The PDK used here is ASAP7 with modified .lib files: the timing, capacitance and power values were changed, while the .lef, .gds and wire RC files are unchanged. All results below are for the modified .lib, and differ from what the original PDK gives.

[src/rtl/seg_scan_driver_if.sv]
// Display-side bundle for seg_scan_driver: packed digit/dp/blanking inputs from the
// datapath and the active-low anode/segment outputs toward the board pins.
interface seg_scan_driver_if #(
   parameter int N_DIGITS = 4
);
   logic [4*N_DIGITS-1:0] bcd;
   logic [N_DIGITS-1:0]   dp;
   logic                  blank_lz;
   logic [N_DIGITS-1:0]   an;
   logic [6:0]            seg;
   logic                  dp_n;
   logic                  frame_done;

   modport master (
      output bcd, dp, blank_lz,
      input  an, seg, dp_n, frame_done
   );

   modport slave (
      input  bcd, dp, blank_lz,
      output an, seg, dp_n, frame_done
   );
endinterface

[src/rtl/seg_scan_driver.sv]
// Time-multiplexed N-digit seven-segment scanner with a frame-coherent shadow of the
// display value, leading-zero blanking, per-digit dp and an anti-ghosting blank slot.
module seg_scan_driver #(
   parameter int N_DIGITS     = 4,
   parameter int SCAN_DIV     = 50000,
   parameter int BLANK_CYCLES = 2,
   parameter int HEX_MODE     = 0
) (
   input  logic             clk,
   input  logic             rst,
   seg_scan_driver_if.slave bus
);

   localparam int DIV_W = (SCAN_DIV > 1) ? $clog2(SCAN_DIV) : 1;
   localparam int IDX_W = (N_DIGITS > 1) ? $clog2(N_DIGITS) : 1;
   localparam logic [DIV_W-1:0] DIV_TC    = DIV_W'(SCAN_DIV - 1);
   localparam logic [IDX_W-1:0] IDX_LAST  = IDX_W'(N_DIGITS - 1);
   localparam logic [DIV_W-1:0] BLANK_END = DIV_W'(BLANK_CYCLES);

   logic [DIV_W-1:0]      div;
   logic [IDX_W-1:0]      idx;
   logic                  prime;
   logic [4*N_DIGITS-1:0] sh_bcd;
   logic [N_DIGITS-1:0]   sh_dp;
   logic                  sh_lz;

   logic [N_DIGITS-1:0]   an_q;
   logic [6:0]            seg_q;
   logic                  dp_n_q;
   logic                  frame_done_q;

   logic                  div_tc;
   logic                  frame_end;
   logic                  shadow_load;
   logic                  blank_phase;
   logic [N_DIGITS-1:0]   lz_blank;
   logic                  seen_nz;
   logic [N_DIGITS-1:0]   an_nxt;
   logic [6:0]            seg_nxt;
   logic                  dp_n_nxt;

   function automatic logic [6:0] decode(input logic [3:0] v);
      logic [6:0] s;
      case (v)
         4'h0: s = 7'h40;
         4'h1: s = 7'h79;
         4'h2: s = 7'h24;
         4'h3: s = 7'h30;
         4'h4: s = 7'h19;
         4'h5: s = 7'h12;
         4'h6: s = 7'h02;
         4'h7: s = 7'h78;
         4'h8: s = 7'h00;
         4'h9: s = 7'h10;
         4'hA: s = (HEX_MODE != 0) ? 7'h08 : 7'h3F;
         4'hB: s = (HEX_MODE != 0) ? 7'h03 : 7'h3F;
         4'hC: s = (HEX_MODE != 0) ? 7'h46 : 7'h3F;
         4'hD: s = (HEX_MODE != 0) ? 7'h21 : 7'h3F;
         4'hE: s = (HEX_MODE != 0) ? 7'h06 : 7'h3F;
         default: s = (HEX_MODE != 0) ? 7'h0E : 7'h3F;
      endcase
      return s;
   endfunction

   assign div_tc      = (div == DIV_TC);
   assign frame_end   = div_tc && (idx == IDX_LAST);
   assign shadow_load = prime || frame_end;

   generate
      if (BLANK_CYCLES == 0) begin : g_no_blank
         assign blank_phase = 1'b0;
      end else begin : g_blank
         assign blank_phase = (div < BLANK_END);
      end
   endgenerate

   // Scan from the most significant digit down; a digit is blanked while no
   // nonzero digit has been seen at or above it. Digit 0 always shows.
   always_comb begin
      seen_nz  = 1'b0;
      lz_blank = '0;
      for (int k = N_DIGITS - 1; k >= 0; k--) begin
         seen_nz     = seen_nz | (|sh_bcd[4*k +: 4]);
         lz_blank[k] = sh_lz & ~seen_nz & (k != 0);
      end
   end

   always_comb begin
      an_nxt   = '1;
      seg_nxt  = 7'h7F;
      dp_n_nxt = 1'b1;
      if (!blank_phase) begin
         for (int k = 0; k < N_DIGITS; k++) begin
            if (idx == IDX_W'(k)) begin
               an_nxt[k] = 1'b0;
               seg_nxt   = lz_blank[k] ? 7'h7F : decode(sh_bcd[4*k +: 4]);
               dp_n_nxt  = ~sh_dp[k];
            end
         end
      end
   end

   always_ff @(posedge clk) begin
      if (rst) begin
         div          <= '0;
         idx          <= '0;
         prime        <= 1'b1;
         sh_bcd       <= '0;
         sh_dp        <= '0;
         sh_lz        <= 1'b0;
         an_q         <= '1;
         seg_q        <= 7'h7F;
         dp_n_q       <= 1'b1;
         frame_done_q <= 1'b0;
      end else begin
         if (div_tc) begin
            div <= '0;
            idx <= (idx == IDX_LAST) ? '0 : idx + 1'b1;
         end else begin
            div <= div + 1'b1;
         end
         prime <= 1'b0;
         if (shadow_load) begin
            sh_bcd <= bus.bcd;
            sh_dp  <= bus.dp;
            sh_lz  <= bus.blank_lz;
         end
         an_q         <= an_nxt;
         seg_q        <= seg_nxt;
         dp_n_q       <= dp_n_nxt;
         frame_done_q <= frame_end;
      end
   end

   assign bus.an         = an_q;
   assign bus.seg        = seg_q;
   assign bus.dp_n       = dp_n_q;
   assign bus.frame_done = frame_done_q;

endmodule

[src/flat_wrapper.sv]
// flat-port wrapper written by rule: the top's interface ports become plain ports
module seg_scan_driver_flat 
#(
   parameter int N_DIGITS     = 4,
   parameter int SCAN_DIV     = 50000,
   parameter int BLANK_CYCLES = 2,
   parameter int HEX_MODE     = 0
)
  (clk, rst, bus_bcd, bus_dp, bus_blank_lz, bus_an, bus_seg, bus_dp_n, bus_frame_done);
  seg_scan_driver_if #(.N_DIGITS(N_DIGITS)) bus_i ();
  input  logic clk;
  input  logic rst;
  input wire logic [$bits(bus_i.bcd)-1:0] bus_bcd;
  input wire logic [$bits(bus_i.dp)-1:0] bus_dp;
  input wire logic [$bits(bus_i.blank_lz)-1:0] bus_blank_lz;
  output wire logic [$bits(bus_i.an)-1:0] bus_an;
  output wire logic [$bits(bus_i.seg)-1:0] bus_seg;
  output wire logic [$bits(bus_i.dp_n)-1:0] bus_dp_n;
  output wire logic [$bits(bus_i.frame_done)-1:0] bus_frame_done;
  assign bus_i.bcd = bus_bcd;
  assign bus_i.dp = bus_dp;
  assign bus_i.blank_lz = bus_blank_lz;
  assign bus_an = bus_i.an;
  assign bus_seg = bus_i.seg;
  assign bus_dp_n = bus_i.dp_n;
  assign bus_frame_done = bus_i.frame_done;
  seg_scan_driver #(.N_DIGITS(N_DIGITS), .SCAN_DIV(SCAN_DIV), .BLANK_CYCLES(BLANK_CYCLES), .HEX_MODE(HEX_MODE)) u_core (.clk(clk), .rst(rst), .bus(bus_i));
endmodule
[config.mk]
export PLATFORM = asap7
export DESIGN_NAME = seg_scan_driver_flat
export DESIGN_NICKNAME = d
export VERILOG_FILES = /design/src/rtl/seg_scan_driver_if.sv /design/src/rtl/seg_scan_driver.sv /design/src/flat_wrapper.sv
export SDC_FILE = /design/constraint.sdc
export NUM_CORES = 1
export LEC_CHECK = 0
export ABC_CLOCK_PERIOD_IN_PS = 2110
export BUFFER_PORTS_ARGS = -buffer_cell BUFx2_ASAP7_75t_R
export CAP_MARGIN = 20
export CELL_PAD_IN_SITES_DETAIL_PLACEMENT = 1
export CELL_PAD_IN_SITES_GLOBAL_PLACEMENT = 2
export CORE_MARGIN = 0.5
export CORE_UTILIZATION = 43
export CORNER = WC
export DETAILED_ROUTE_END_ITERATION = 8
export HOLD_SLACK_MARGIN = 6.0
export PLACE_DENSITY_LB_ADDON = 0.1
export SLEW_MARGIN = 20
export SYNTH_ARGS = -nofsm -noshare
export SYNTH_HDL_FRONTEND = slang
export SYNTH_SLANG_ARGS = --single-unit
export WC_NLDM_LIB_FILES = /design/modified/asap7sc7p5t_AO_RVT_SS_nldm_211120.lib /design/modified/asap7sc7p5t_INVBUF_RVT_SS_nldm_220122.lib /design/modified/asap7sc7p5t_OA_RVT_SS_nldm_211120.lib /design/modified/asap7sc7p5t_SIMPLE_RVT_SS_nldm_211120.lib /design/modified/asap7sc7p5t_SEQ_RVT_SS_nldm_220123.lib
[constraint.sdc]
# times in ps, capacitances in fF
create_clock -name clk -period 2110 [get_ports clk]
set_input_delay 422 -clock clk [delete_from_list [all_inputs] [get_ports clk]]
set_output_delay 422 -clock clk [all_outputs]
set_load 2 [all_outputs]
[asap7_excerpts/config.mk]
# From asap7/config.mk (excerpt)
# A value set with ?= is a default, which the design's own settings replace.
export DONT_USE_CELLS          = *x1p*_ASAP7* *xp*_ASAP7*
export DONT_USE_CELLS          += SDF* ICG*
export IO_PLACER_H             ?= M4
export IO_PLACER_V             ?= M5
export PLACE_DENSITY ?= 0.60
export MIN_ROUTING_LAYER       ?= M2
export MIN_CLK_ROUTING_LAYER   ?= M4
export MAX_ROUTING_LAYER       ?= M7
[asap7_excerpts/tech.lef]
# From asap7/lef/asap7_tech_1x_201209.lef (excerpt)
LAYER M2
  TYPE ROUTING ;
  DIRECTION HORIZONTAL ;
  WIDTH 0.018 ;
  PITCH 0.045 0.036 ;
END M2
LAYER M3
  TYPE ROUTING ;
  DIRECTION VERTICAL ;
  PITCH 0.036 ;
  WIDTH 0.018 ;
END M3
LAYER M4
  TYPE ROUTING ;
  DIRECTION HORIZONTAL ;
  PITCH 0.048 ;
  WIDTH 0.024 ;
END M4
LAYER M5
  TYPE ROUTING ;
  DIRECTION VERTICAL ;
  PITCH 0.048 ;
  WIDTH 0.024 ;
END M5
LAYER M6
  TYPE ROUTING ;
  DIRECTION HORIZONTAL ;
  PITCH 0.064 ;
  WIDTH 0.032 ;
END M6
LAYER M7
  TYPE ROUTING ;
  DIRECTION VERTICAL ;
  PITCH 0.064 ;
  WIDTH 0.032 ;
  TYPE ROUTING ;
  DIRECTION VERTICAL ;
END M7
# From asap7/lef/asap7sc7p5t_28_R_1x_220121a.lef (excerpt)
SITE asap7sc7p5t
  CLASS CORE ;
  SIZE 0.054 BY 0.270 ;
END asap7sc7p5t
[asap7_excerpts/setRC.tcl]
# From asap7/setRC.tcl (excerpt)
# kohm/um and fF/um, for estimates until the routed wires are extracted.
set_layer_rc -layer M2 -resistance 4.62311E-02 -capacitance 1.84542E-01
set_layer_rc -layer M3 -resistance 3.63251E-02 -capacitance 1.53955E-01
set_layer_rc -layer M4 -resistance 2.03083E-02 -capacitance 1.89434E-01
set_layer_rc -layer M5 -resistance 1.93005E-02 -capacitance 1.71593E-01
set_layer_rc -layer M6 -resistance 1.18619E-02 -capacitance 1.76146E-01
set_layer_rc -layer M7 -resistance 1.25311E-02 -capacitance 1.47030E-01
set_wire_rc -signal -resistance 3.23151E-02 -capacitance 1.73323E-01
set_wire_rc -clock -resistance 5.13971E-02 -capacitance 1.44549E-01
[asap7_excerpts/modified/cells.lib]
/* Modified .lib (not the original ASAP7 values) */
/* Excerpt of the modified library that the flow read. Cells: for some kinds of gate, the type with
   the most instances after synthesis (run 1). It also covers part of the worst setup path after
   synthesis (run 1). Delay tables are given for some arcs of that path, cut to the rows and columns
   near its slews and loads. Of an arc's conditions, only those that set its delay on the path are
   kept. Further tables are examples, with their first few index points only. All files have the
   units and conditions of the first. Everything else is left out. */
/* /design/modified/asap7sc7p5t_AO_RVT_SS_nldm_211120.lib (modified) */
library (asap7sc7p5t_AO_RVT_SS_nldm_211120) {
  delay_model : table_lookup;
  capacitive_load_unit (1,ff);
  leakage_power_unit : "1pW";
  time_unit : "1ps";
  voltage_unit : "1V";
  nom_voltage : 0.63;
  lu_table_template (delay_template_7x7_x1) {
    variable_1 : input_net_transition;
    variable_2 : total_output_net_capacitance;
  }
  power_lut_template (power_template_7x7_x1) {
    variable_1 : input_transition_time;
    variable_2 : total_output_net_capacitance;
  }
  cell (AO21x1_ASAP7_75t_R) {
    area : 0.08748;
    leakage_power () {
      value : 2074.24;
    }
    pin (Y) {
      direction : output;
      function : "(A1 * A2) + (B)";
      max_capacitance : 46.08;
      timing () {
        related_pin : "B";
        timing_sense : positive_unate;
        timing_type : combinational;
        when : "(!A1 * A2)";
        cell_fall (delay_template_7x7_x1) {
          index_1 ("10, 20, 40");
          index_2 ("1.44, 2.88, 5.76");
          values ( \
            "56.1389, 68.1188, 90.0022", \
            "59.696, 71.6761, 93.5619", \
            "66.8068, 78.825, 100.732" \
          );
        }
      }
      internal_power () {
        related_pin : "B";
        when : "(!A1 * !A2)";
        rise_power (power_template_7x7_x1) {
          index_1 ("5, 10");
          index_2 ("0.72, 1.44");
          values ( \
            "0.128805, 0.133031", \
            "0.125074, 0.129463" \
          );
        }
      }
    }
    pin (A1) {
      direction : input;
      capacitance : 0.735744;
    }
    pin (A2) {
      direction : input;
      capacitance : 0.7554;
    }
    pin (B) {
      direction : input;
      capacitance : 0.756672;
    }
  }
  cell (AO221x1_ASAP7_75t_R) {
    area : 0.1458;
    pin (Y) {
      direction : output;
      function : "(A1 * A2) + (B1 * B2) + (C)";
      max_capacitance : 46.08;
      timing () {
        related_pin : "C";
        timing_sense : positive_unate;
        timing_type : combinational;
        when : "(A1 * !A2 * B1 * !B2)";
        cell_fall (delay_template_7x7_x1) {
          index_1 ("20, 40, 80");
          index_2 ("0.72, 1.44");
          values ( \
            "72.4012, 80.7803", \
            "79.1187, 87.484", \
            "91.1614, 99.8187" \
          );
        }
      }
    }
    pin (A1) {
      direction : input;
      capacitance : 0.625132;
    }
    pin (A2) {
      direction : input;
      capacitance : 0.578675;
    }
    pin (B1) {
      direction : input;
      capacitance : 0.691628;
    }
    pin (B2) {
      direction : input;
      capacitance : 0.645017;
    }
    pin (C) {
      direction : input;
      capacitance : 0.64049;
    }
  }
}
/* /design/modified/asap7sc7p5t_INVBUF_RVT_SS_nldm_220122.lib (modified) */
library (asap7sc7p5t_INVBUF_RVT_SS_nldm_211120) {
  lu_table_template (delay_template_7x7_x1) {
    variable_1 : input_net_transition;
    variable_2 : total_output_net_capacitance;
  }
  cell (BUFx2_ASAP7_75t_R) {
    area : 0.0729;
    leakage_power () {
      value : 2281.94;
    }
    pin (Y) {
      direction : output;
      function : "A";
      max_capacitance : 92.16;
    }
    pin (A) {
      direction : input;
      capacitance : 0.633125;
    }
  }
  cell (BUFx3_ASAP7_75t_R) {
    area : 0.08748;
    pin (Y) {
      direction : output;
      function : "A";
      max_capacitance : 92.16;
      timing () {
        related_pin : "A";
        timing_sense : positive_unate;
        timing_type : combinational;
        cell_fall (delay_template_7x7_x1) {
          index_1 ("40, 80");
          index_2 ("5.76, 11.52, 23.04");
          values ( \
            "75.5691, 91.9635, 122.828", \
            "93.881, 110.642, 141.686" \
          );
        }
      }
    }
    pin (A) {
      direction : input;
      capacitance : 0.734634;
    }
  }
  cell (INVx1_ASAP7_75t_R) {
    area : 0.04374;
    leakage_power () {
      value : 579.87;
    }
    pin (Y) {
      direction : output;
      function : "!A";
      max_capacitance : 46.08;
      timing () {
        related_pin : "A";
        timing_sense : negative_unate;
        timing_type : combinational;
        cell_rise (delay_template_7x7_x1) {
          index_1 ("5, 10");
          index_2 ("0.72, 1.44, 2.88");
          values ( \
            "9.63795, 14.1846, 23.1623", \
            "11.3543, 15.9323, 24.9204" \
          );
        }
      }
    }
    pin (A) {
      direction : input;
      capacitance : 0.572978;
    }
  }
}
/* /design/modified/asap7sc7p5t_OA_RVT_SS_nldm_211120.lib (modified) */
library (asap7sc7p5t_OA_RVT_SS_nldm_211120) {
  lu_table_template (delay_template_7x7_x1) {
    variable_1 : input_net_transition;
    variable_2 : total_output_net_capacitance;
  }
  cell (OA211x2_ASAP7_75t_R) {
    area : 0.11664;
    pin (Y) {
      direction : output;
      function : "(A1 * B * C) + (A2 * B * C)";
      max_capacitance : 92.16;
      timing () {
        related_pin : "B";
        timing_sense : positive_unate;
        timing_type : combinational;
        when : "(A1 * A2 * C)";
        cell_fall (delay_template_7x7_x1) {
          index_1 ("20, 40");
          index_2 ("1.44, 2.88");
          values ( \
            "67.3587, 74.6392", \
            "75.5772, 82.8528" \
          );
        }
      }
    }
    pin (A1) {
      direction : input;
      capacitance : 0.447993;
    }
    pin (A2) {
      direction : input;
      capacitance : 0.476589;
    }
    pin (B) {
      direction : input;
      capacitance : 0.361293;
    }
    pin (C) {
      direction : input;
      capacitance : 0.371404;
    }
  }
  cell (OA21x2_ASAP7_75t_R) {
    area : 0.10206;
    leakage_power () {
      value : 1796.89;
    }
    pin (Y) {
      direction : output;
      function : "(A1 * B) + (A2 * B)";
      max_capacitance : 92.16;
      timing () {
        related_pin : "A1";
        timing_sense : positive_unate;
        timing_type : combinational;
        cell_fall (delay_template_7x7_x1) {
          index_1 ("10, 20");
          index_2 ("1.44, 2.88, 5.76");
          values ( \
            "43.9835, 50.1746, 60.3362", \
            "46.6686, 52.8783, 63.033" \
          );
        }
      }
    }
    pin (A1) {
      direction : input;
      capacitance : 0.507875;
    }
    pin (A2) {
      direction : input;
      capacitance : 0.537495;
    }
    pin (B) {
      direction : input;
      capacitance : 0.526292;
    }
  }
}
/* /design/modified/asap7sc7p5t_SIMPLE_RVT_SS_nldm_211120.lib (modified) */
library (asap7sc7p5t_SIMPLE_RVT_SS_nldm_211120) {
  lu_table_template (delay_template_7x7_x1) {
    variable_1 : input_net_transition;
    variable_2 : total_output_net_capacitance;
  }
  power_lut_template (power_template_7x7_x1) {
    variable_1 : input_transition_time;
    variable_2 : total_output_net_capacitance;
  }
  cell (AND2x2_ASAP7_75t_R) {
    area : 0.08748;
    leakage_power () {
      value : 2145.54;
    }
    pin (Y) {
      direction : output;
      function : "(A * B)";
      max_capacitance : 92.16;
      timing () {
        related_pin : "A";
        timing_sense : positive_unate;
        timing_type : combinational;
        cell_fall (delay_template_7x7_x1) {
          index_1 ("20, 40, 80, 160");
          index_2 ("1.44, 2.88, 5.76");
          values ( \
            "35.9506, 40.8448, 49.1043", \
            "43.5807, 48.4566, 56.7486", \
            "56.0734, 61.1911, 69.6579", \
            "72.8732, 78.4909, 87.4202" \
          );
        }
      }
      internal_power () {
        related_pin : "B";
        rise_power (power_template_7x7_x1) {
          index_1 ("5, 10");
          index_2 ("1.44, 2.88");
          values ( \
            "0.199941, 0.208653", \
            "0.197496, 0.205631" \
          );
        }
      }
    }
    pin (A) {
      direction : input;
      capacitance : 0.622019;
    }
    pin (B) {
      direction : input;
      capacitance : 0.681639;
    }
  }
  cell (NAND2x1_ASAP7_75t_R) {
    area : 0.08748;
    leakage_power () {
      value : 877.114;
    }
    pin (Y) {
      direction : output;
      function : "(!A) + (!B)";
      max_capacitance : 46.08;
      timing () {
        related_pin : "A";
        timing_sense : negative_unate;
        timing_type : combinational;
        cell_rise (delay_template_7x7_x1) {
          index_1 ("5, 10, 20");
          index_2 ("0.72, 1.44");
          values ( \
            "22.3424, 29.4268", \
            "24.7965, 31.9418", \
            "30.0769, 37.1788" \
          );
        }
      }
    }
    pin (A) {
      direction : input;
      capacitance : 1.22087;
    }
    pin (B) {
      direction : input;
      capacitance : 1.22027;
    }
  }
  cell (NOR2x1_ASAP7_75t_R) {
    area : 0.08748;
    leakage_power () {
      value : 1609.51;
    }
    pin (Y) {
      direction : output;
      function : "(!A * !B)";
      max_capacitance : 46.08;
      timing () {
        related_pin : "B";
        timing_sense : negative_unate;
        timing_type : combinational;
        cell_fall (delay_template_7x7_x1) {
          index_1 ("5, 10");
          index_2 ("0.72, 1.44");
          values ( \
            "11.6205, 15.8714", \
            "13.521, 17.7767" \
          );
        }
      }
    }
    pin (A) {
      direction : input;
      capacitance : 1.05303;
    }
    pin (B) {
      direction : input;
      capacitance : 1.07033;
    }
  }
  cell (OR3x1_ASAP7_75t_R) {
    area : 0.08748;
    leakage_power () {
      value : 973.409;
    }
    pin (Y) {
      direction : output;
      function : "(A) + (B) + (C)";
      max_capacitance : 46.08;
      timing () {
        related_pin : "A";
        timing_sense : positive_unate;
        timing_type : combinational;
        cell_rise (delay_template_7x7_x1) {
          index_1 ("5, 10");
          index_2 ("0.72, 1.44");
          values ( \
            "24.641, 30.8835", \
            "26.8749, 33.148" \
          );
        }
      }
    }
    pin (A) {
      direction : input;
      capacitance : 0.604097;
    }
    pin (B) {
      direction : input;
      capacitance : 0.561993;
    }
    pin (C) {
      direction : input;
      capacitance : 0.562566;
    }
  }
  cell (XOR2x2_ASAP7_75t_R) {
    area : 0.16038;
    leakage_power () {
      value : 3949.84;
    }
    pin (Y) {
      direction : output;
      function : "(A * !B) + (!A * B)";
      max_capacitance : 92.16;
      timing () {
        related_pin : "A";
        timing_sense : positive_unate;
        timing_type : combinational;
        when : "!B";
        cell_rise (delay_template_7x7_x1) {
          index_1 ("5, 10, 20");
          index_2 ("1.44, 2.88");
          values ( \
            "32.0726, 38.0008", \
            "33.4868, 39.4023", \
            "35.923, 41.8383" \
          );
        }
      }
    }
    pin (A) {
      direction : input;
      capacitance : 0.940453;
    }
    pin (B) {
      direction : input;
      capacitance : 1.00028;
    }
  }
}
/* /design/modified/asap7sc7p5t_SEQ_RVT_SS_nldm_220123.lib (modified) */
library (asap7sc7p5t_SEQ_RVT_SS_nldm_220123) {
  lu_table_template (delay_template_7x7) {
    variable_1 : input_net_transition;
    variable_2 : total_output_net_capacitance;
  }
  power_lut_template (passive_power_template_7x1) {
    variable_1 : input_transition_time;
  }
  cell (DFFHQNx1_ASAP7_75t_R) {
    area : 0.2916;
    leakage_power () {
      value : 3463.06;
    }
    pin (QN) {
      direction : output;
      function : "IQN";
      max_capacitance : 46.08;
      timing () {
        related_pin : "CLK";
        timing_sense : non_unate;
        timing_type : rising_edge;
        cell_rise (delay_template_7x7) {
          index_1 ("5, 10, 20");
          index_2 ("0.72, 1.44, 2.88");
          values ( \
            "94.3841, 104.853, 121.994", \
            "96.8597, 107.321, 124.471", \
            "101.902, 112.356, 129.499" \
          );
        }
      }
    }
    pin (CLK) {
      direction : input;
      capacitance : 0.5181;
      internal_power () {
        when : "(!D * !QN)";
        fall_power (passive_power_template_7x1) {
          index_1 ("5, 10");
          values ( \
            "0.767213, 0.763638" \
          );
        }
      }
    }
    pin (D) {
      direction : input;
      capacitance : 0.608682;
    }
    ff (IQN,IQNN) {
      clocked_on : "CLK";
      next_state : "!D";
    }
  }
}
(results with the modified .lib)
== After elaboration in Yosys (flattened, before gate mapping) ==
Memories as Yosys holds them, arrays and structs flattened. A register that Yosys moved wholly into a read port is not among the register bits.
Cells that the tools add are included.
W data, S select, Z words.
Storage, ports and cells
  output and inout bits: 13
  memories kept: 4
  memory bits (read-only): 448
  register bits: 53
Cells by class
  $add $sub $neg: 2
  magnitude comparators: 1
  bitwise gates (word level): 12
  mux-type cells: 25
  equality and inequality tests: 4
  reductions and logical operators: 8
Memories
  (name not given): depth 16, width 7, rd ports 1, clocked after memory_dff 1, wr ports 0, line seg_scan_driver.sv:44  | case (v)
  (name not given): depth 16, width 7, rd ports 1, clocked after memory_dff 1, wr ports 0, line seg_scan_driver.sv:44
  (name not given): depth 16, width 7, rd ports 1, clocked after memory_dff 1, wr ports 0, line seg_scan_driver.sv:44
  (name not given): depth 16, width 7, rd ports 1, clocked after memory_dff 1, wr ports 0, line seg_scan_driver.sv:44
Operator list (number)
  $mux W7: 7
  $mux W4: 8
  $add A16 B1 Y16 const B: 1
  $eq A16 B16 Y1 const B: 1
  $lt A16 B2 Y1 const B: 1
  $reduce_or A4 Y1: 3
  $mux W1: 9
  $not A1 Y1: 7
  $eq A2 B2 Y1 const B: 2
  $reduce_or A2 Y1: 2
  $and A1 B1 Y1: 3
  $add A2 B1 Y2 const B: 1
  $eq A2 B1 Y1 const B: 1
  $logic_not A2 Y1: 1
  $mux W2: 1
  $or A1 B1 Y1: 2
  $logic_and A1 B1 Y1: 1
  $logic_or A1 B1 Y1: 1

== Logic depth before layout (Yosys ltp) ==
Gate-level depths: netlist (run 1).
  depth after elaboration: 9
  depth in mapped cells: 11
  gate-level depth less buffers: 8

== Worst setup path before layout (run 1) ==
No wires, ideal clock.
  path type: input -> register
  from: input port rst
  to: register with a tool-made name
  library setup time: 14.9 ps
  arrival: 816.1 ps
  required time: 2095.1 ps
  path slack: 1279.0 ps
  cell stages on the path: 7
  cells stage by stage: NOR2x1 -> OA211x2 -> AO21x1 -> BUFx3 -> AND2x2 -> OA21x2 -> AO221x1
RTL lines
  start: declaration: line flat_wrapper.sv:12  | input logic rst;

== Use of the excerpt's cells after synthesis (run 1) ==
Cells by type
  DFFHQNx1: number 81, area of all instances 23.620 um^2
  INVx1: number 49, area of all instances 2.143 um^2
  AND2x2: number 29, area of all instances 2.537 um^2
  AO21x1: number 28, area of all instances 2.449 um^2
  NAND2x1: number 26, area of all instances 2.274 um^2
  OA21x2: number 23, area of all instances 2.347 um^2
  OA211x2: number 20, area of all instances 2.333 um^2
  OR3x1: number 20, area of all instances 1.750 um^2
  BUFx2: number 17, area of all instances 1.239 um^2
  NOR2x1: number 13, area of all instances 1.137 um^2
  BUFx3: number 4, area of all instances 0.350 um^2
  XOR2x2: number 3, area of all instances 0.481 um^2
  AO221x1: number 3, area of all instances 0.437 um^2
  other types (16): number 86, area of all instances 9.914 um^2
  all cells: number 402, area of all instances 53.013 um^2

== Slew, load and delay along the worst setup path after synthesis (run 1) ==
No wires, ideal clock.
Start of the path
  path type: input -> register
  input arrival: 422.0 ps
Arc by arc
  NOR2x1: arc B->Y, edges rise->fall, slew at the input 0.0 ps, fanout 1, load 0.36 fF, arc delay 7.6 ps
  OA211x2: arc B->Y, edges fall->fall, slew at the input 26.0 ps, fanout 1, load 0.76 fF, arc delay 66.4 ps
  AO21x1: arc B->Y, edges fall->fall, slew at the input 24.7 ps, fanout 2, load 2.26 fF, arc delay 68.2 ps
  BUFx3: arc A->Y, edges fall->fall, slew at the input 46.8 ps, fanout 10, load 8.29 fF, arc delay 85.9 ps
  AND2x2: arc A->Y, edges fall->fall, slew at the input 57.5 ps, fanout 2, load 1.37 fF, arc delay 48.8 ps
  OA21x2: arc A1->Y, edges fall->fall, slew at the input 17.3 ps, fanout 2, load 1.40 fF, arc delay 45.8 ps
  AO221x1: arc C->Y, edges fall->fall, slew at the input 21.5 ps, fanout 1, load 0.60 fF, arc delay 71.5 ps
End of the path
  arrival: 816.1 ps
  required time: 2095.1 ps
  path slack: 1279.0 ps

(results with the modified .lib)
==> flow_summary_export.csv, run 1 <==
group,metric,value,unit
cts,cts_setup_buffers,0,
timing,max_freq,921,MHz
cells_and_area,drive_above_1_share,0.363,
synth,netlist.area_leader.share,0.446,
setup_path,cpLargestDelayFamily,"buffers and inverters",
synth,seq_area_frac_synth,0.446,
setup_path,cp_max_fo,14,
grt,grt_overflow,0,
placement,gp_congestion,0.528,
setup_path,cp.arrival,1263,ps
cts,root_buffer,"BUFx4",
power_and_ir_drop,vdd_ir_drop_max,0.750,mV
timing,tns,0,ps
setup_path,crit_chain,"OR4x2, OR3x1, OAI21x1, BUFx2, AOI211x1, BUFx2, BUFx2, OA211x2, OA21x2, OR3x1",
outcome,status,"finished, final reports clean",
routing,drt_iter0_markers,69,
die,dieArea,146,um2
setup_path,required,2288,ps
synth,syn_nets,425,
setup_path,crit_top_cell,"BUFx2",
synth,netlist_area,53.0,um2
grt,gr-usage-all-layers,0.0838,
power_and_ir_drop,p_int,0.0000833,W
synth,synth-warning-count,1,
die,core-area,119,um2
power_and_ir_drop,sequentialPowerShare,0.631,
routing,drt_wl_total,965,um
cts,tritoncts,"done",
power_and_ir_drop,p_clk_frac,0.243,
cts,numCtsBuffers,9,
cells_and_area,layout-area-overhead-vs-synth,12.2,%
synth,synthTopCellsByArea,"DFFHQNx1 (45%), AND2x2 (4.8%), AO21x1 (4.6%)",
placement,io_buffer_count,35,
job,max_cap_viol_count,0,
routing,drtPass1Iterations,4,
setup_path,crit_type,"reg -> reg",
timing,finalCriticalPeriod,1085,ps
timing,hold_viol,0,
timing,slew_violations,0,
setup_path,worstRegToRegCells,10,
power_and_ir_drop,p_leak,689,nW
routing,wl_per_cell,1.86,um
grt,grt_pass1_wl,1580,um
timing,period_share,0.514,
timing,slew_headroom,0.284,
placement,place_ws,1023,ps
die,die_h,12.1,um
routing,drc,0,
cells_and_area,final_nets,456,
synth,syn-instance-count,402,
setup_path,r2r_start,"u_core.div[0]",
power_and_ir_drop,comb_power_share,0.126,
routing,ant_nets,0,
cts,clk_pin_slew_worst_paths,76,ps
grt,grt_max_degree,24,
routing,vias,3414,
cells_and_area,n_antenna_cell,0,
timing,fin_worst_skew,14.2,ps
setup_path,cp.depth,10,
setup_path,regToRegSetupSlack,1025,ps
cts,clock_path_buffers,2,
setup_path,path_buf_inv,3,
die,io_pins,36,
die,start_util,0.446,
cts,cts_sinks,81,
grt,grt_pass1_vias,3288,
synth,yosysTopAreaCell,"DFFHQNx1",
placement,hpwl,725,um
die,core.rowCount,40,
cts,cts_hold_buf,0,
cts,clk_latency,177,ps
timing,rsz0062_at_grt,"no",
timing,worstMarginPinSlew,229,ps
routing,vias_per_cell,6.59,
synth,synth-seq-cells,81,
setup_path,cp_slowest_cell,"DFFHQNx1",
worst_hold_path,hold_path_class,"reg -> reg",
setup_path,cp-startpoint,"u_core.div[0]",
setup_path,worstSetupStartpointType,"flip-flop",
die,die_width,12.1,um
power_and_ir_drop,powerDensity,1800,nW/um2
cells_and_area,n_fill_cell,802,
timing,setup_ws,1025,ps
setup_path,crit_path_end_kind,"flip-flop",
power_and_ir_drop,switching_share,0.216,
cts,ctsResizeCount,0,
timing,setup_viol,0,
synth,synth_area_per_cell,0.132,um2
power_and_ir_drop,p_switching,0.0000231,W
synth,ys_types,29,
cts,cts_htree_levels,3,
setup_path,max_stage_delay,164,ps
## cells by family (layout without fill, tap and decap cells)
kind of cell | after synthesis | in the layout | share of synthesized area
simple gates | 138 | 138 | 0.237
compound gates | 107 | 107 | 0.230
flops | 81 | 81 | 0.446
buf+inv | 71 | 107 | 0.0732
xor+xnor | 5 | 5 | 0.0151
## Yosys cell counts
cell type,count
DFFHQNx1,81
INVx1,49
AND2x2,29
AO21x1,28
NAND2x1,26
OA21x2,23
OA211x2,20
OR3x1,20
AND3x1,19
BUFx2,17
NOR2x1,13
OR2x2,12
OAI21x1,11
AOI21x1,8
AND4x1,7
OR4x1,7
AO211x2,5
AO32x1,4
BUFx3,4
OA22x2,4
AO221x1,3
XOR2x2,3
NAND3x1,2
XNOR2x2,2
AND5x1,1
AOI211x1,1
BUFx6f,1
NOR2x2,1
OR4x2,1
## final cells by class
cell class / instances / area (um2) / area share
multi-input combinational: 250 / 25.5 / 0.429
sequential: 81 / 23.6 / 0.397
timing repair buffer: 42 / 3.06 / 0.0515
tap: 80 / 2.33 / 0.0392
inverter: 49 / 2.14 / 0.0360
clock inverter: 7 / 1.85 / 0.0311
clock buffer: 9 / 0.919 / 0.0154
## power by group through the flow
stage	Clock, W	Sequential (W)	Combinational (W)
2_1_floorplan	0	0.0000696	0.0000119
3_3_place_gp	0	0.0000699	0.0000134
3_5_place_dp	0	0.0000699	0.0000135
4_1_cts	0.0000265	0.0000676	0.0000135
5_1_grt	0.0000277	0.0000678	0.0000141
6_report	0.0000260	0.0000676	0.0000135
## worst register-to-register path, delay by kind of cell, from the launching register on
| family | cells | stage delay, ps |
|---|---|---|
| buf+inv | 3 | 321 |
| simple gates | 3 | 317 |
| compound gates | 4 | 287 |
| flops | 1 | 164 |
## layer usage
metal	up-vias	share of wire	wire length (um)	global-route usage
M4	21	0.050	48	0.0241
M5	0	0.016	15	0.0212
M6	0	0	0	0
M7	-	0	0	0
M3	113	0.47	452	0.159
M1	1425	-	-	-
M2	1855	0.46	448	0.207
## per-stage QoR
step | hold slack [ps] | utilization | instances | power (W) | cell area, um2
2_1_floorplan | 132 | - | 402 | 0.0000815 | 53.0
3_3_place_gp | 138 | 0.475 | 500 | 0.0000833 | 56.5
3_5_place_dp | 136 | 0.475 | 500 | 0.0000834 | 56.5
4_1_cts | 127 | 0.498 | 516 | 0.000108 | 59.3
5_1_grt | 137 | 0.500 | 518 | 0.000110 | 59.5
6_report | 127 | 0.500 | 518 | 0.000107 | 59.5
## worst min-delay path by stage
| stage | start | to | cells past startpoint |
|---|---|---|---|
| after global placement | flip-flop | u_core.bus.seg[2] | 2 |
| after detailed placement | flip-flop | u_core.bus.seg[4] | 2 |
| final | flip-flop | u_core.bus.seg[5] | 2 |
| after global routing | flip-flop | u_core.bus.seg[5] | 2 |
| after floorplan | flip-flop | u_core.bus.seg[2] | 2 |
| after CTS | flip-flop | u_core.bus.seg[5] | 2 |
## cells in the final DEF (no fill, tap or decap), drive strengths merged
| cell type | count |
|---|---|
| OA211 | 20 |
| AO32 | 4 |
| NOR2 | 14 |
| AND3 | 19 |
| OR2 | 12 |
| OR3 | 20 |
| AOI21 | 8 |
| INV | 51 |
| OR4 | 8 |
| AO221 | 3 |
| XNOR2 | 2 |
| XOR2 | 3 |
| AO21 | 28 |
| DFFHQN | 81 |
| CKINVDC | 5 |
| NAND3 | 2 |
| OAI21 | 11 |
| AND2 | 29 |
| AND4 | 7 |
| AO211 | 5 |
| NAND2 | 26 |
| OA21 | 23 |
| OA22 | 4 |
| AOI211 | 1 |
| BUF | 51 |
| AND5 | 1 |
Note: power is estimated with default switching activity, not from simulation.
==> run 2: changes to the inputs <==
- ABC_CLOCK_PERIOD_IN_PS: 2110 -> 1105
- CORE_UTILIZATION: 43 -> 40
- clock period: 2110 -> 1105 ps (I/O delays scaled with it)
(results with the modified .lib)
==> run 2 against run 1 <==
Against the previous run:
- cell count increased by 0.97%
- global-route usage about the same
- sequential cell count unchanged
- wire length increased by 2.0%
- via count decreased by 0.29%
- clock skew decreased by 2.7 ps
- die area increased by 6.9%
- cell area decreased by 1.2%
- setup slack got worse by 900 ps
- clock-buffer cell count increased by 4
- clock power increased by 88%
- largest cell class unchanged
- largest power group unchanged
- highest routed layer unchanged
==> flow_summary_export.csv, run 2 (synthesis gave the netlist of run 1 again) <==
group,metric,value,unit
routing,ant_nets,0,
placement,hpwl,750,um
power_and_ir_drop,p_leak,702,nW
die,die_h,12.5,um
cts,cts_sinks,81,
grt,gr-usage-all-layers,0.0835,
cts,root_buffer,"BUFx4",
setup_path,required,1277,ps
routing,drt_iter0_markers,70,
cells_and_area,most-common-layout-cells,"DFFHQNx1 (81), INVx1 (49), BUFx2 (41)",
routing,wl_per_cell,1.88,um
cts,ctsResizeCount,0,
die,die_width,12.5,um
cells_and_area,final_nets,458,
placement,gp_congestion,0.515,
grt,grt_pass1_wl,1570,um
cts,clock_path_buffers,2,
setup_path,crit_type,"reg -> reg",
die,start_util,0.408,
timing,tns,0,ps
die,dieArea,157,um2
die,core-area,130,um2
setup_path,cp_slowest_cell,"AOI211x1",
cells_and_area,n_antenna_cell,0,
routing,drt_wl_total,984,um
setup_path,cpLargestDelayFamily,"compound AO/OA/AOI/OAI gates",
timing,max_freq,1020,MHz
cells_and_area,layout-area-overhead-vs-synth,10.8,%
die,core.rowCount,42,
setup_path,cp.arrival,1151,ps
grt,grt_pass1_vias,3224,
cells_and_area,layout.cells.most_common,"DFFHQNx1",
setup_path,crit_path_end_kind,"flip-flop",
routing,drc,0,
timing,setup_viol,0,
die,io_pins,36,
timing,finalCriticalPeriod,979,ps
job,max_cap_viol_count,0,
routing,drtPass1Iterations,3,
outcome,status,"finished, final reports clean",
setup_path,path_buf_inv,0,
grt,grt_max_degree,24,
cts,numCtsBuffers,9,
cts,clk_pin_slew_worst_paths,65,ps
cts,tritoncts,"done",
placement,io_buffer_count,35,
worst_hold_path,hold_path_class,"in -> reg",
routing,vias,3404,
timing,worstMarginPinSlew,233,ps
grt,grt_overflow,0,
timing,slew_headroom,0.271,
timing,slew_violations,0,
timing,fin_worst_skew,11.5,ps
setup_path,max_stage_delay,190,ps
cts,cts_htree_levels,3,
timing,hold_viol,0,
cts,cts_hold_buf,0,
setup_path,crit_chain,"OR4x2, OR3x1, OAI21x1, AOI211x1, OA211x2, OA21x2, OR3x1",
cts,clk_latency,172,ps
setup_path,crit_top_cell,"OR3x1",
setup_path,cp_max_fo,12,
setup_path,worstSetupStartpointType,"flip-flop",
cells_and_area,drive_above_1_share,0.362,
timing,period_share,0.886,
power_and_ir_drop,powerDensity,3460,nW/um2
cts,cts_setup_buffers,0,
timing,hold_ws,100,ps
routing,vias_per_cell,6.51,
timing,rsz0062_at_grt,"no",
power_and_ir_drop,vdd_ir_drop_max,0.978,mV
==> run 2: where the power goes <==
| group | total [W] | switching, W | internal (W) |
|---|---|---|---|
| clock | 0.0000489 | 0.0000252 | 0.0000237 |
| combinational | 0.0000256 | 0.0000110 | 0.0000142 |
| sequential | 0.000129 | 0.00000238 | 0.000126 |
==> run 2: layer usage <==
layer / routed length [um] / GRT usage / vias up
M7: 0 / 0 / -
M2: 472 / 0.211 / 1833
M4: 53 / 0.0201 / 23
M3: 435 / 0.148 / 120
M1: - / - / 1428
M6: 0 / 0 / 0
M5: 22 / 0.0329 / 0
==> run 2: final timing paths <==
| path | start | endpoint | slack (ps) | depth (start not counted) |
|---|---|---|---|---|
| setup / recovery | u_core.div[0] | flip-flop | 126 | 7 |
| hold / removal | bus_dp[0] | u_core.sh_dp[0] | 100 | 2 |
| setup reg to reg | u_core.div[0] | flip-flop | 126 | 7 |
| hold reg to reg | flip-flop | u_core.bus.seg[3] | 126 | 2 |
==> run 2: layout make-up <==
cell class | count | area [um2]
sequential | 81 | 23.6
fill | 847 | 71.1
tap | 84 | 2.45
clock buffer | 13 | 1.62
clock inverter | 2 | 0.160
inverter | 49 | 2.14
timing repair buffer | 44 | 3.25
multi-input combinational | 250 | 25.5
==> run 2: worst reg2reg max path, stage by stage (launching register included) <==
cell	delay (ps)
DFFHQNx1	161
OR4x2	127
OR3x1	123
OAI21x1	125
AOI211x1	191
OA211x2	141
OA21x2	51
OR3x1	59
==> run 2: through the flow <==
stage,util,instances,setup slack (ps),total power [W],instance area [um2]
6_report,0.453,523,126,0.000203,58.8
5_1_grt,0.453,523,94.0,0.000208,58.8
4_1_cts,0.451,521,127,0.000204,58.6
3_5_place_dp,0.438,506,139,0.000159,56.8
3_3_place_gp,0.436,504,161,0.000159,56.6
2_1_floorplan,-,402,289,0.000155,53.0
